**config.mk**
```make
export PLATFORM = asap7
export DESIGN_NAME = imem_loader
export DESIGN_NICKNAME = d
export VERILOG_FILES = /design/src/rtl/imem_loader_pkg.sv /design/src/rtl/imem_loader_byte_packer.sv /design/src/rtl/imem_loader.sv
export SDC_FILE = /design/constraint.sdc
export NUM_CORES = 1
export LEC_CHECK = 0
export BUFFER_PORTS_ARGS = -buffer_cell BUFx2_ASAP7_75t_R
export CORE_MARGIN = 1
export CORE_UTILIZATION = 27
export CORNER = BC
export CTS_CLUSTER_SIZE = 14
export DETAILED_ROUTE_END_ITERATION = 12
export GPL_TIMING_DRIVEN = 0
export RECOVER_POWER = 50
export SYNTH_ARGS = -nofsm -noshare
export SYNTH_HDL_FRONTEND = slang
export SYNTH_SLANG_ARGS = --single-unit
```
**constraint.sdc**
```tcl
# times in ps, capacitances in fF
create_clock -name CLOCK -period 285 [get_ports CLOCK]
set_clock_uncertainty 20 [all_clocks]
set_input_delay 0 -clock CLOCK [delete_from_list [all_inputs] [get_ports CLOCK]]
set_output_delay 0 -clock CLOCK [all_outputs]
set_load 1 [all_outputs]
```
**src/rtl/imem_loader_pkg.sv**
```systemverilog
// rtl/imem_loader_pkg.sv - shared state encoding and sizing constants for the instruction memory loader
package imem_loader_pkg;

  typedef enum logic [2:0] {
    ST_IDLE   = 3'd0,
    ST_HEADER = 3'd1,
    ST_BYTES  = 3'd2,
    ST_WRITE  = 3'd3,
    ST_DONE   = 3'd4
  } state_t;

  localparam int unsigned BYTES_PER_WORD = 4;
  localparam int unsigned DEFAULT_DEPTH  = 64;

endpackage

```
**src/rtl/imem_loader_byte_packer.sv**
```systemverilog
// rtl/imem_loader_byte_packer.sv - big-endian byte-to-word shift register for the loader
module byte_packer
  import imem_loader_pkg::*;
#(
  parameter int unsigned BITSIZE = 32
) (
  input  logic               clk,
  input  logic               rst,
  input  logic               clear,
  input  logic               shift_en,
  input  logic [7:0]         byte_in,
  output logic [BITSIZE-1:0] word,
  output logic               word_full
);

  localparam logic [1:0] LAST_INDEX = 2'(BYTES_PER_WORD - 1);

  logic [1:0] index;

  always_ff @(posedge clk or posedge rst) begin
    if (rst) begin
      word  <= '0;
      index <= 2'd0;
    end else if (clear) begin
      word  <= '0;
      index <= 2'd0;
    end else if (shift_en) begin
      word  <= {word[BITSIZE-9:0], byte_in};
      index <= index + 2'd1;
    end
  end

  // Flags the shift that completes a word so the loader can schedule its write next cycle
  assign word_full = shift_en && (index == LAST_INDEX);

endmodule

```
**src/rtl/imem_loader.sv**
```systemverilog
// rtl/imem_loader.sv - fills instruction memory from a length-prefixed big-endian byte stream
module imem_loader
  import imem_loader_pkg::*;
#(
  parameter int unsigned BITSIZE = 32,
  parameter int unsigned REGSIZE = 64,
  parameter int unsigned DEPTH   = DEFAULT_DEPTH
) (
  input  logic               CLOCK,
  input  logic               RESET,
  input  logic               Start,
  input  logic [7:0]         ByteIn,
  input  logic               ByteValid,
  output logic               ByteReady,
  output logic               WriteEnable,
  output logic [REGSIZE-1:0] WriteAddress,
  output logic [BITSIZE-1:0] WriteData,
  output logic               Busy,
  output logic               Done,
  output logic               Error
);

  localparam logic [7:0] DEPTH_COUNT = 8'(DEPTH);

  state_t     state;
  logic [7:0] words_left;
  logic       accept;
  logic       clear_packer;
  logic       shift_en;
  logic       word_full;

  assign accept       = ByteValid && ByteReady;
  assign clear_packer = ((state == ST_IDLE) || (state == ST_DONE)) && Start;
  assign shift_en     = (state == ST_BYTES) && accept;

  byte_packer #(.BITSIZE(BITSIZE)) u_packer (
    .clk      (CLOCK),
    .rst      (RESET),
    .clear    (clear_packer),
    .shift_en (shift_en),
    .byte_in  (ByteIn),
    .word     (WriteData),
    .word_full(word_full)
  );

  always_ff @(posedge CLOCK or posedge RESET) begin
    if (RESET) begin
      state        <= ST_IDLE;
      words_left   <= 8'd0;
      ByteReady    <= 1'b0;
      WriteEnable  <= 1'b0;
      WriteAddress <= '0;
      Busy         <= 1'b0;
      Done         <= 1'b0;
      Error        <= 1'b0;
    end else begin
      WriteEnable <= 1'b0;
      case (state)
        ST_IDLE, ST_DONE: begin
          if (Start) begin
            state        <= ST_HEADER;
            Done         <= 1'b0;
            Error        <= 1'b0;
            WriteAddress <= '0;
            ByteReady    <= 1'b1;
            Busy         <= 1'b1;
          end
        end
        ST_HEADER: begin
          if (accept) begin
            if (ByteIn == 8'd0) begin
              state     <= ST_DONE;
              ByteReady <= 1'b0;
              Busy      <= 1'b0;
              Done      <= 1'b1;
            end else begin
              state <= ST_BYTES;
              // Oversized loads are clamped; surplus source bytes are simply never accepted
              if ({24'd0, ByteIn} > DEPTH) begin
                Error      <= 1'b1;
                words_left <= DEPTH_COUNT;
              end else begin
                words_left <= ByteIn;
              end
            end
          end
        end
        ST_BYTES: begin
          if (word_full) begin
            state       <= ST_WRITE;
            ByteReady   <= 1'b0;
            WriteEnable <= 1'b1;
          end
        end
        ST_WRITE: begin
          WriteAddress <= WriteAddress + REGSIZE'(1);
          words_left   <= words_left - 8'd1;
          if (words_left == 8'd1) begin
            state <= ST_DONE;
            Busy  <= 1'b0;
            Done  <= 1'b1;
          end else begin
            state     <= ST_BYTES;
            ByteReady <= 1'b1;
          end
        end
        default: begin
          state     <= ST_IDLE;
          ByteReady <= 1'b0;
          Busy      <= 1'b0;
        end
      endcase
    end
  end

endmodule

```
**asap7_excerpts/config.mk**
```make
# Some lines of asap7/config.mk
# The design's config.mk overrides what is set with ?=.
export DONT_USE_CELLS          = *x1p*_ASAP7* *xp*_ASAP7*
export DONT_USE_CELLS          += SDF* ICG*
export PLACE_DENSITY ?= 0.60
export MIN_ROUTING_LAYER       ?= M2
export MIN_CLK_ROUTING_LAYER   ?= M4
export MAX_ROUTING_LAYER       ?= M7
```
**asap7_excerpts/tech.lef**
```lef
# Some lines of asap7/lef/asap7_tech_1x_201209.lef
LAYER M1
  TYPE ROUTING ;
  DIRECTION VERTICAL ;
  PITCH 0.036 ;
  WIDTH 0.018 ;
END M1
LAYER M2
  TYPE ROUTING ;
  DIRECTION HORIZONTAL ;
  WIDTH 0.018 ;
  PITCH 0.045 0.036 ;
END M2
LAYER M3
  TYPE ROUTING ;
  DIRECTION VERTICAL ;
  PITCH 0.036 ;
  WIDTH 0.018 ;
END M3
LAYER M4
  TYPE ROUTING ;
  DIRECTION HORIZONTAL ;
  PITCH 0.048 ;
  WIDTH 0.024 ;
END M4
LAYER M5
  TYPE ROUTING ;
  DIRECTION VERTICAL ;
  PITCH 0.048 ;
  WIDTH 0.024 ;
END M5
LAYER M6
  TYPE ROUTING ;
  DIRECTION HORIZONTAL ;
  PITCH 0.064 ;
  WIDTH 0.032 ;
END M6
LAYER M7
  TYPE ROUTING ;
  DIRECTION VERTICAL ;
  PITCH 0.064 ;
  WIDTH 0.032 ;
  TYPE ROUTING ;
  DIRECTION VERTICAL ;
END M7
# Some lines of asap7/lef/asap7sc7p5t_28_R_1x_220121a.lef
SITE asap7sc7p5t
  CLASS CORE ;
  SIZE 0.054 BY 0.270 ;
END asap7sc7p5t
```
**asap7_excerpts/setRC.tcl**
```tcl
# Some lines of asap7/setRC.tcl
# kohm/um and fF/um, for estimates until the routed wires are extracted.
set_layer_rc -layer M2 -resistance 4.62311E-02 -capacitance 1.84542E-01
set_layer_rc -layer M3 -resistance 3.63251E-02 -capacitance 1.53955E-01
set_layer_rc -layer M4 -resistance 2.03083E-02 -capacitance 1.89434E-01
set_layer_rc -layer M5 -resistance 1.93005E-02 -capacitance 1.71593E-01
set_layer_rc -layer M6 -resistance 1.18619E-02 -capacitance 1.76146E-01
set_layer_rc -layer M7 -resistance 1.25311E-02 -capacitance 1.47030E-01
set_wire_rc -signal -resistance 3.23151E-02 -capacitance 1.73323E-01
set_wire_rc -clock -resistance 5.13971E-02 -capacitance 1.44549E-01
```
**asap7_excerpts/cells.lib**
```liberty
/* An excerpt, not the whole library; the values are those that the flow read. It holds, for a
   selection of cell families, the type with the most instances after synthesis of run 1. It also
   covers part of the worst setup path after synthesis of run 1. Some of that path's arcs have their
   delay table, with only the index points near the path's slews and loads. Where several tables fit
   an arc's edges, the slowest sets its delay; tables that set no delay on this path are left out.
   Further tables are examples, with their first few index points only. Units and nominal
   conditions, the same in each file, are given once. Other cells, attributes and tables are
   omitted. */
/* asap7/lib/NLDM/asap7sc7p5t_AO_RVT_FF_nldm_211120.lib.gz */
library (asap7sc7p5t_AO_RVT_FF_nldm_211120) {
  delay_model : table_lookup;
  capacitive_load_unit (1,ff);
  leakage_power_unit : "1pW";
  time_unit : "1ps";
  voltage_unit : "1V";
  input_threshold_pct_fall : 50;
  input_threshold_pct_rise : 50;
  nom_temperature : 0;
  nom_voltage : 0.77;
  output_threshold_pct_fall : 50;
  output_threshold_pct_rise : 50;
  slew_lower_threshold_pct_fall : 10;
  slew_lower_threshold_pct_rise : 10;
  slew_upper_threshold_pct_fall : 90;
  slew_upper_threshold_pct_rise : 90;
  operating_conditions (PVT_0P77V_0C) {
    process : 1;
    temperature : 0;
    voltage : 0.77;
  }
  power_lut_template (power_template_7x7_x1) {
    variable_1 : input_transition_time;
    variable_2 : total_output_net_capacitance;
  }
  cell (AO21x1_ASAP7_75t_R) {
    area : 0.08748;
    leakage_power () {
      value : 82.0151;
    }
    pin (Y) {
      direction : output;
      function : "(A1 * A2) + (B)";
      internal_power () {
        related_pin : "B";
        when : "(!A1 * !A2)";
        rise_power (power_template_7x7_x1) {
          index_1 ("5, 10, 20");
          index_2 ("0.72, 1.44");
          values ( \
            "0.124563, 0.130423", \
            "0.118582, 0.123404", \
            "0.11508, 0.119451" \
          );
        }
      }
    }
    pin (A1) {
      direction : input;
      capacitance : 0.620008;
    }
    pin (A2) {
      direction : input;
      capacitance : 0.634173;
    }
    pin (B) {
      direction : input;
      capacitance : 0.634463;
    }
  }
}
/* asap7/lib/NLDM/asap7sc7p5t_INVBUF_RVT_FF_nldm_220122.lib.gz */
library (asap7sc7p5t_INVBUF_RVT_FF_nldm_211120) {
  lu_table_template (delay_template_7x7_x1) {
    variable_1 : input_net_transition;
    variable_2 : total_output_net_capacitance;
  }
  cell (BUFx6f_ASAP7_75t_R) {
    area : 0.1458;
    pin (Y) {
      direction : output;
      function : "A";
      timing () {
        related_pin : "A";
        timing_sense : positive_unate;
        timing_type : combinational;
        cell_fall (delay_template_7x7_x1) {
          index_1 ("5, 10, 20");
          index_2 ("2.88, 5.76, 11.52");
          values ( \
            "11.6621, 13.293, 16.0337", \
            "13.3651, 14.9841, 17.745", \
            "16.4406, 18.0847, 20.795" \
          );
        }
      }
    }
    pin (A) {
      direction : input;
      capacitance : 1.33316;
    }
  }
  cell (INVx1_ASAP7_75t_R) {
    area : 0.04374;
    leakage_power () {
      value : 32.6162;
    }
    pin (Y) {
      direction : output;
      function : "!A";
    }
    pin (A) {
      direction : input;
      capacitance : 0.683716;
    }
  }
}
/* asap7/lib/NLDM/asap7sc7p5t_OA_RVT_FF_nldm_211120.lib.gz */
library (asap7sc7p5t_OA_RVT_FF_nldm_211120) {
  lu_table_template (delay_template_7x7_x1) {
    variable_1 : input_net_transition;
    variable_2 : total_output_net_capacitance;
  }
  cell (OAI21x1_ASAP7_75t_R) {
    area : 0.11664;
    pin (Y) {
      direction : output;
      function : "(!A1 * !A2) + (!B)";
      timing () {
        related_pin : "B";
        timing_sense : negative_unate;
        timing_type : combinational;
        when : "(!A1 * A2)";
        cell_rise (delay_template_7x7_x1) {
          index_1 ("10, 20");
          index_2 ("0.72, 1.44");
          values ( \
            "5.77036, 7.0775", \
            "7.50921, 9.28714" \
          );
        }
      }
    }
    pin (A1) {
      direction : input;
      capacitance : 1.23921;
    }
    pin (A2) {
      direction : input;
      capacitance : 1.07892;
    }
    pin (B) {
      direction : input;
      capacitance : 1.37889;
    }
  }
}
/* asap7/lib/NLDM/asap7sc7p5t_SIMPLE_RVT_FF_nldm_211120.lib.gz */
library (asap7sc7p5t_SIMPLE_RVT_FF_nldm_250407) {
  lu_table_template (delay_template_7x7) {
    variable_1 : input_net_transition;
    variable_2 : total_output_net_capacitance;
  }
  cell (OR4x1_ASAP7_75t_R) {
    area : 0.10206;
    pin (Y) {
      direction : output;
      function : "(A) + (B) + (C) + (D)";
      timing () {
        related_pin : "A";
        timing_sense : positive_unate;
        timing_type : combinational;
        cell_fall (delay_template_7x7) {
          index_1 ("5, 10");
          index_2 ("1.44, 2.88, 5.76");
          values ( \
            "24.5747, 29.284, 37.2037", \
            "25.6279, 30.3266, 38.2458" \
          );
        }
      }
      timing () {
        related_pin : "B";
        timing_sense : positive_unate;
        timing_type : combinational;
        cell_fall (delay_template_7x7) {
          index_1 ("20, 40, 80");
          index_2 ("0.72, 1.44");
          values ( \
            "26.8262, 29.6945", \
            "30.6761, 33.656", \
            "36.7553, 39.7957" \
          );
        }
      }
    }
    pin (A) {
      direction : input;
      capacitance : 0.65693;
    }
    pin (B) {
      direction : input;
      capacitance : 0.613645;
    }
    pin (C) {
      direction : input;
      capacitance : 0.612334;
    }
    pin (D) {
      direction : input;
      capacitance : 0.630443;
    }
  }
}
/* asap7/lib/NLDM/asap7sc7p5t_SEQ_RVT_FF_nldm_220123.lib */
library (asap7sc7p5t_SEQ_RVT_FF_nldm_220123) {
  lu_table_template (delay_template_7x7) {
    variable_1 : input_net_transition;
    variable_2 : total_output_net_capacitance;
  }
  power_lut_template (passive_power_template_7x1) {
    variable_1 : input_transition_time;
  }
  cell (DFFASRHQNx1_ASAP7_75t_R) {
    area : 0.37908;
    leakage_power () {
      value : 190.671;
    }
    pin (QN) {
      direction : output;
      function : "IQN";
      timing () {
        related_pin : "CLK";
        timing_sense : non_unate;
        timing_type : rising_edge;
        cell_fall (delay_template_7x7) {
          index_1 ("5, 10, 20");
          index_2 ("2.88, 5.76, 11.52");
          values ( \
            "46.7566, 56.3899, 71.9257", \
            "48.2945, 57.9249, 73.4601", \
            "51.0991, 60.73, 76.2625" \
          );
        }
      }
    }
    pin (CLK) {
      direction : input;
      capacitance : 0.503152;
      internal_power () {
        when : "(!D * !RESETN * !SETN * !QN)";
        rise_power (passive_power_template_7x1) {
          index_1 ("5, 10, 20");
          values ( \
            "0.3345, 0.32966, 0.324972" \
          );
        }
      }
    }
    pin (D) {
      direction : input;
      capacitance : 0.623429;
    }
    pin (RESETN) {
      direction : input;
      capacitance : 0.802909;
    }
    pin (SETN) {
      direction : input;
      capacitance : 1.16446;
    }
    ff (IQN,IQNN) {
      clear : "!SETN";
      clocked_on : "CLK";
      next_state : "!D";
      preset : "!RESETN";
    }
  }
}
```
* Cells and area after synthesis of run 1, for the excerpt's cell types
Cells by type:
- INVx1 | count 131, total area 5.730 sq um
- DFFASRHQNx1 | count 114, total area 43.215 sq um
- AO21x1 | count 102, total area 8.923 sq um
- OR4x1 | count 60, total area 6.124 sq um
- OAI21x1 | count 6, total area 0.700 sq um
- BUFx6f | count 3, total area 0.437 sq um
- types not in the excerpt (26) | count 310, total area 30.210 sq um
- total | count 726, total area 95.339 sq um

* Slew, load and delay along the worst setup path after synthesis of run 1
No wires, ideal clock.
Launch: path type flip-flop to flip-flop, launch clock arrival 0.0 ps
Arcs:
- DFFASRHQNx1 | pins CLK -> QN, edges rise -> fall, slew at the input 0.0 ps, output load 3.24 fF, arc delay 46.4 ps, arrival at the output 46.4 ps
- OR5x1 | pins E -> Y, edges fall -> fall, slew at the input 28.6 ps, output load 3.76 fF, arc delay 45.7 ps, arrival at the output 92.2 ps
- OR5x1 | pins E -> Y, edges fall -> fall, slew at the input 26.9 ps, output load 1.33 fF, arc delay 37.3 ps, arrival at the output 129.5 ps
- BUFx6f | pins A -> Y, edges fall -> fall, slew at the input 15.0 ps, output load 7.04 fF, arc delay 17.1 ps, arrival at the output 146.6 ps
- BUFx6f | pins A -> Y, edges fall -> fall, slew at the input 9.6 ps, output load 6.66 fF, arc delay 15.3 ps, arrival at the output 161.9 ps
- OR4x1 | pins A -> Y, edges fall -> fall, slew at the input 9.1 ps, output load 4.41 fF, arc delay 34.3 ps, arrival at the output 196.2 ps
- OR4x1 | pins B -> Y, edges fall -> fall, slew at the input 27.9 ps, output load 1.38 fF, arc delay 31.0 ps, arrival at the output 227.2 ps
- OAI21x1 | pins B -> Y, edges fall -> rise, slew at the input 13.6 ps, output load 0.62 fF, arc delay 6.2 ps, arrival at the output 233.4 ps
At the end point: arrival time 233.4 ps, required time 249.9 ps, slack 16.5 ps

==> out/metrics.cfg, run 1 <==
[worst_setup_path]
critPathMaxFanout=10
worstPathRequired_ps=322
end_kind=register
crit_end=WriteAddress[41]
r2r_slack_ps=7
critical_path.startpoint=WriteAddress[0]
rr_startpoint=WriteAddress[0]
ff2ff_path_depth=7
worst-setup-path-type=register to register
worstSetupStartpointType=register
r2r-end=WriteAddress[41]
cp.arrival_ps=315

[final_layout]
nNetsFinal=1062
final_area_um2=124
antenna_cells=0
nFillCells=1742
drive_gt1_frac=0.319
final_core_util=0.356
stdcell_count=1201
syn2layout_area_growth_pct=30.3

[placement]
portBuffers=112
dpl-instance-area_um2=113
gp_congestion=0.563
place_hpwl_um=1900
place_inst=1091
post-place-ws_ps=-0.953

[logic_synthesis]
synth-seq-area-share=0.453
synth_cell_type_count=32
netlist_instances=726
syn-cell-area_um2=95.3
yosysTopAreaCellShare=0.453
synth-seq-cells=114
ys_warn_count=1
synth_area_leader_cell=DFFASRHQNx1
synth.avg_cell_area_um2=0.131
synthTopCellsByArea=DFFASRHQNx1 45%, AO21x1 9.4%, OR4x1 6.4%, AND3x1 6.1%, INVx1 6.0%

[die]
initial_core_util=0.273
die_w_um=20.8
num_rows=69
ios=113
die_y_um=20.8
core_um2=349
die-area_um2=432

[job]
max-cap-violations=0

[routing]
routed-via-count=8263
postRouteAntennaNets=0
drtIter0Drc=241
routed_wl_um=2590
drc=0
viasPerCell=6.88
drt-pass1-iter-count=4
wire_per_inst_um=2.16

[outcome]
status=complete, but fails checks
violations=negative hold slack

[power_and_ir_drop]
ir_worst_vdd_mv=5.18
p_per_area_mw_per_mm2=14900
power.leakage_nw=64.7
power_mw=1.85

[sta]
holdWs_ps=-0.891
slew_headroom=0.359
finalWorstSetupSlack_ps=6.59
tightest_slew_ps=205
final-max-slew-violation-count=0
fmax_mhz=3590
hold_viol_final=1
finalSetupViolCount=0
rsz0062_at_grt=no
setup-tns-final_ps=0
fin_crit_ps=278
finalCritPeriodShare=0.977

[grt]
grt_start_max_net_pins=58
grt_pass1_vias=7210
grt_pass1_wl_um=3930
overflow=0
grt_usage=0.0720

[cts]
clock_path_buffers=2
clkSinkCount=114
cts_inserted_buffers=17
cts_tree=done
clk_latency_ps=64
clkSlewWorstSetupHoldPaths_ps=12
htree_levels=4
clockRootBuffer=BUFx4

[worst_hold_path]
hold_class=input port to asynchronous set/reset pin

## per-layer routing
layer | vias up | wire length [µm] | GRT usage
M1 | 3083 | - | -
M2 | 4616 | 1060 | 0.173
M3 | 467 | 1260 | 0.140
M4 | 97 | 208 | 0.0206
M5 | 0 | 71 | 0.0177
M6 | 0 | 0 | 0
M7 | - | 0 | 0
## state kept, by name (all words and copies together) (netlist names)
| register | count |
|---|---|
| WriteEnable | 1 |
| WriteAddress | 64 |
| u_packer.index | 2 |
| Done | 1 |
| state | 3 |
| Error | 1 |
| u_packer.word | 32 |
| ByteReady | 1 |
| Busy | 1 |
| words_left | 8 |
## critical path, cell delays in order, from the launching register on
cell         delay (ps)
DFFASRHQNx1          52
OR5x1                40
OR5x1                36
BUFx6f               18
OR4x1                38
BUFx6f               24
OA211x2              23
AO21x2               18
## worst min-delay path by stage
| stage | from | to | slack (ps) |
|---|---|---|---|
| finish | RESET | WriteAddress[33] | -0.9 |
| global route | RESET | WriteAddress[33] | -0.8 |
| CTS | ByteValid | state[0] | 0.6 |
| detailed placement | RESET | WriteAddress[33] | -10 |
| global placement | ByteIn[2] | u_packer.word[2] | -3 |
| floorplan | ByteIn[0] | u_packer.word[0] | -17 |
## kinds of logic after synthesis
| family | share of synthesized area |
|---|---|
| flops | 0.453 |
| compound gates | 0.178 |
| other cells | 0.000459 |
| xor+xnor | 0.00336 |
| buf+inv | 0.0855 |
| simple gates | 0.280 |
## power by group
| group | total [mW] | internal (mW) | switching (mW) |
|---|---|---|---|
| Combinational | 0.612 | 0.275 | 0.337 |
| Sequential | 0.522 | 0.466 | 0.0556 |
| Clock | 0.715 | 0.393 | 0.322 |
| Total | 1.85 | 1.13 | 0.714 |
## layout by cell type, fill, tap and decap left out, drive strengths merged
master     synthesis  final
AND5               4      4
AND3              67     67
AO32               2      2
AO21             104    104
NAND3              2      2
OR4               60     60
OA22               2      2
AOI22              2      2
OAI21              6      6
OR3               34     34
XNOR2              2      2
OR5               18     18
OA211             33     33
AOI21              4      4
BUF               30    240
OA33               1      1
AND4               2      2
NAND2              5      5
TIEHI              1    114
OA21               9      9
AO221              2      2
OR2               26     26
CKINVDC            0      4
AOI211             1      1
NOR2              44     44
AND2               9      9
INV              131    141
NOR3               8      8
OAI22              3      3
DFFASRHQN        114    114
## cells in the mapped netlist
cell type and n:
OA211x2 33, AND2x2 9, AO21x2 2, BUFx6f 3
AO21x1 102, BUFx3 1, NAND3x1 2, BUFx2 26
DFFASRHQNx1 114, OA33x2 1, AO221x1 2, XNOR2x2 2
OR2x2 26, AND4x1 2, INVx1 131, AND3x1 67
AOI211x1 1, NOR3x1 8, OR4x1 60, AOI22x1 2
OAI21x1 6, OR5x1 18, OR3x1 34, OAI22x1 3
AO32x1 2, NAND2x1 5, OA21x2 9, AOI21x1 4
OA22x2 2, TIEHIx1 1, AND5x1 4, NOR2x1 44
## layout make-up
type / count / area [µm²] / area share
Clock inverter: 14 / 2.26 / 0.0182
Sequential cell: 114 / 43.2 / 0.348
Multi-Input combinational cell: 450 / 43.9 / 0.354
Buffer: 30 / 2.42 / 0.0195
Clock buffer: 18 / 3.60 / 0.0290
Tie cell: 114 / 4.99 / 0.0401
Tap cell: 138 / 4.02 / 0.0324
Inverter: 131 / 5.76 / 0.0464
Timing Repair Buffer: 192 / 14.0 / 0.113
## what timing repair did
item,4_1_cts,5_1_grt
hold buffers,77,0
endpoints found under the hold margin,174,0
gates resized for setup,0,0
endpoints found under the setup margin,4,0
setup buffers,1,0
No activity file was read; power rests on OpenSTA's default activity.
==> run 2, diff against run 1 <==
--- a/config.mk
+++ b/config.mk
@@ -15,4 +15,6 @@
 export RECOVER_POWER = 50
 export SYNTH_ARGS = -nofsm -noshare
 export SYNTH_HDL_FRONTEND = slang
+export SYNTH_HIERARCHICAL = 1
+export SYNTH_MINIMUM_KEEP_SIZE = 0
 export SYNTH_SLANG_ARGS = --single-unit
==> out/metrics.cfg, run 2 <==
[outcome]
status=completed

[logic_synthesis]
yosysTopAreaCellShare=0.427  ; -0.0261
synthXorXnorAreaFrac=0.00173  ; -0.00164
synth-seq-cells=114  ; unchanged
synthTopCellsByCount=128 x INVx1, 114 x DFFASRHQNx1, 58 x AO21x1, 58 x OR4x1, 56 x NOR2x1
async_flop_share=1.00  ; unchanged
syn-cell-area_um2=101  ; +6.1%
synth_area_leader_cell=DFFASRHQNx1
yosysMostFrequentCell=INVx1
synthAdderAreaFrac=0  ; unchanged
synth.avg_cell_area_um2=0.132  ; +0.71%
synth_ff_type=DFFASRHQNx1
synth_comb_area_leader=simple AND/OR/NAND/NOR gates
ys_warn_count=33  ; +32
synth-compound-area-share=0.169  ; -0.00836
synth-seq-area-share=0.427  ; -0.0261
synth_cell_type_count=36  ; +13%
netlist_instances=765  ; +5.4%
synthTopCellsByArea=DFFASRHQNx1 43%, OA211x2 6.3%, OR4x1 5.9%, INVx1 5.5%, AO21x1 5.0%
synthSimpleGateAreaFrac=0.309  ; +0.0288

[die]
initial_core_util=0.274  ; +0.000653
die-area_um2=456  ; +5.5%
ios=113  ; unchanged
num_rows=71  ; +2.9%
die_w_um=21.4  ; +2.7%
die_y_um=21.4  ; +2.7%
core_um2=370  ; +5.9%

[cts]
clockRootBuffer=BUFx4
htree_levels=4  ; unchanged
clk_latency_ps=65  ; +2 ps
clkSinkCount=114  ; unchanged
clkSlewWorstSetupHoldPaths_ps=11  ; about the same
cts_tree=done
cts_inserted_buffers=17  ; unchanged
clock_path_buffers=2  ; unchanged

[routing]
drtIter0Drc=192  ; -20%
drt-pass1-iter-count=4  ; unchanged
postRouteAntennaNets=0  ; unchanged
wire_per_inst_um=2.29  ; +6.1%
routed-via-count=8705  ; +5.3%
routed_wl_um=2830  ; +9.3%
viasPerCell=7.03  ; +2.2%
drc=0  ; unchanged

[grt]
grt_pass1_wl_um=4330  ; +10%
grt_pass1_vias=7916  ; +9.8%
overflow=0  ; unchanged
grt_start_max_net_pins=35  ; -40%
grt_usage=0.0754  ; +0.00342

[sta]
slew_headroom=0.331  ; -0.0281
rsz0062_at_grt=no
finalSetupViolCount=0  ; unchanged
finalCritPeriodShare=0.963  ; -0.0143
hold_viol_final=0  ; -1
final-max-slew-violation-count=0  ; unchanged
setup-tns-final_ps=0  ; unchanged
fin_crit_ps=274  ; -4.08 ps
fmax_mhz=3650  ; +1.5%
tightest_slew_ps=214  ; +8.99 ps

[power_and_ir_drop]
netSwitchingFraction=0.358  ; -0.0283
ir_worst_vdd_mv=4.27  ; -17%
p_per_area_mw_per_mm2=17800  ; +20%
sequentialPowerShare=0.308  ; +0.026
p_switching_mw=0.822  ; +15%
intPower_mw=1.48  ; +30%
clock_power_share=0.321  ; -0.066
p_comb_frac=0.372  ; +0.041
power.leakage_nw=69.0  ; +6.6%

[final_layout]
drive_gt1_frac=0.346  ; +0.0269
antenna_cells=0  ; unchanged
nNetsFinal=1095  ; +3.1%
biggestRegsByFlops=WriteAddress: 64 flops, u_packer/word: 32 flops, words_left: 8 flops
syn2layout_area_growth_pct=27.6
largest_reg_flops=64  ; unchanged
multi_input_area_um2=48.5  ; +10%
seq_area_um2=43.2  ; unchanged
mostFrequentLayoutCell=BUFx2
nFillCells=1891  ; +8.6%
final_cell_mix=208 x BUFx2, 126 x INVx1, 114 x DFFASRHQNx1, 114 x TIEHIx1
largest-register=WriteAddress
final_area_um2=129  ; +4.0%
stdcell_count=1238  ; +3.1%

[worst_setup_path]
crit_slowest_cell=DFFASRHQNx1
path_cells=BUFx2, NAND2x1, OR2x2, INVx1, BUFx3, INVx2, BUFx2, OA211x2
crit_top_cell=BUFx2
cpPeakStageDelay_ps=44  ; -7 ps
path_buf_inv=5  ; +3
cp.arrival_ps=301  ; -14 ps
worst-setup-path-type=register to register
end_kind=register
critPathMaxFanout=11  ; +1
worstPathRequired_ps=312  ; -10 ps
worstSetupStartpointType=register
cp_top_family=buffers and inverters

[job]
max-cap-violations=0  ; unchanged

[placement]
gp_congestion=0.560  ; -0.43%
place_hpwl_um=2120  ; +11%
place_inst=1133  ; +3.8%
portBuffers=112  ; unchanged
dpl-instance-area_um2=119  ; +5.2%

[worst_hold_path]
hold_class=input port to register

## run 2: stage by stage
stage	utilization	power, mW	hold WS (ps)	setup slack, ps
after floorplan	-	1.31	-9.55	22.2
after global placement	0.320	1.52	4.67	0.747
after detailed placement	0.322	1.52	4.66	-0.0428
after CTS	0.350	2.30	0.727	6.25
after global routing	0.349	2.38	1.85	2.47
final	0.349	2.30	1.50	10.7
## run 2: final cells by class
| class | count | area share |
|---|---|---|
| Tap cell | 142 | 0.0321 |
| Timing Repair Buffer | 187 | 0.106 |
| Sequential cell | 114 | 0.335 |
| Tie cell | 114 | 0.0386 |
| Clock inverter | 7 | 0.00418 |
| Clock buffer | 25 | 0.0362 |
| Buffer | 34 | 0.0272 |
| Multi-Input combinational cell | 485 | 0.376 |
| Inverter | 130 | 0.0455 |
## run 2: power groups by stage
stage	sequential (mW)	combinational (mW)	clock [mW]
floorplan	0.706	0.605	0
global placement	0.718	0.801	0
detailed placement	0.717	0.807	0
CTS	0.709	0.854	0.739
global route	0.717	0.897	0.762
finish	0.707	0.854	0.736
## run 2: metal layers
| layer | routed length (µm) | part of all wire | vias to the layer above | global-route usage |
|---|---|---|---|---|
| M7 | 0 | 0 | - | 0 |
| M6 | 1 | 0.00035 | 0 | 0 |
| M5 | 73 | 0.026 | 2 | 0.0189 |
| M4 | 248 | 0.088 | 101 | 0.0223 |
| M3 | 1420 | 0.50 | 528 | 0.154 |
| M2 | 1090 | 0.38 | 4865 | 0.172 |
| M1 | - | - | 3209 | - |
## run 2: path summary, 6_finish.rpt
path / startpoint / depth (start not counted) / endpoint / slack (ps)
min in group asynchronous: RESET / 9 / WriteAddress[50] / 20
max in group asynchronous: RESET / 10 / WriteAddress[20] / 141
setup / recovery: state[0] / 8 / u_packer/word[23] / 11
hold / removal: Start / 8 / Busy / 2
setup reg to reg: state[0] / 8 / u_packer/word[23] / 11
hold reg to reg: Busy / 1 / Busy / 19
## run 2: cells by family (layout without fill, tap and decap cells)
logic type | after synthesis | count (layout)
simple gates | 323 | 323
buf+inv | 164 | 383
other cells | 2 | 114
xor+xnor | 1 | 1
compound gates | 161 | 161
flops | 114 | 114
## run 2: tightest hold or removal path, cell delays in order
cell,delay [ps]
BUFx2,10
BUFx2,12
BUFx2,12
BUFx2,13
OA22x2,13
BUFx2,12
AND3x1,19
OAI21x1,7
## run 2: what timing repair did
action | CTS | global route
hold buffers | 71 | 0
gates resized for setup | 2 | 1
setup buffers | 0 | 2
setup endpoints to repair | 30 | 31
endpoints found under the hold margin | 122 | 0
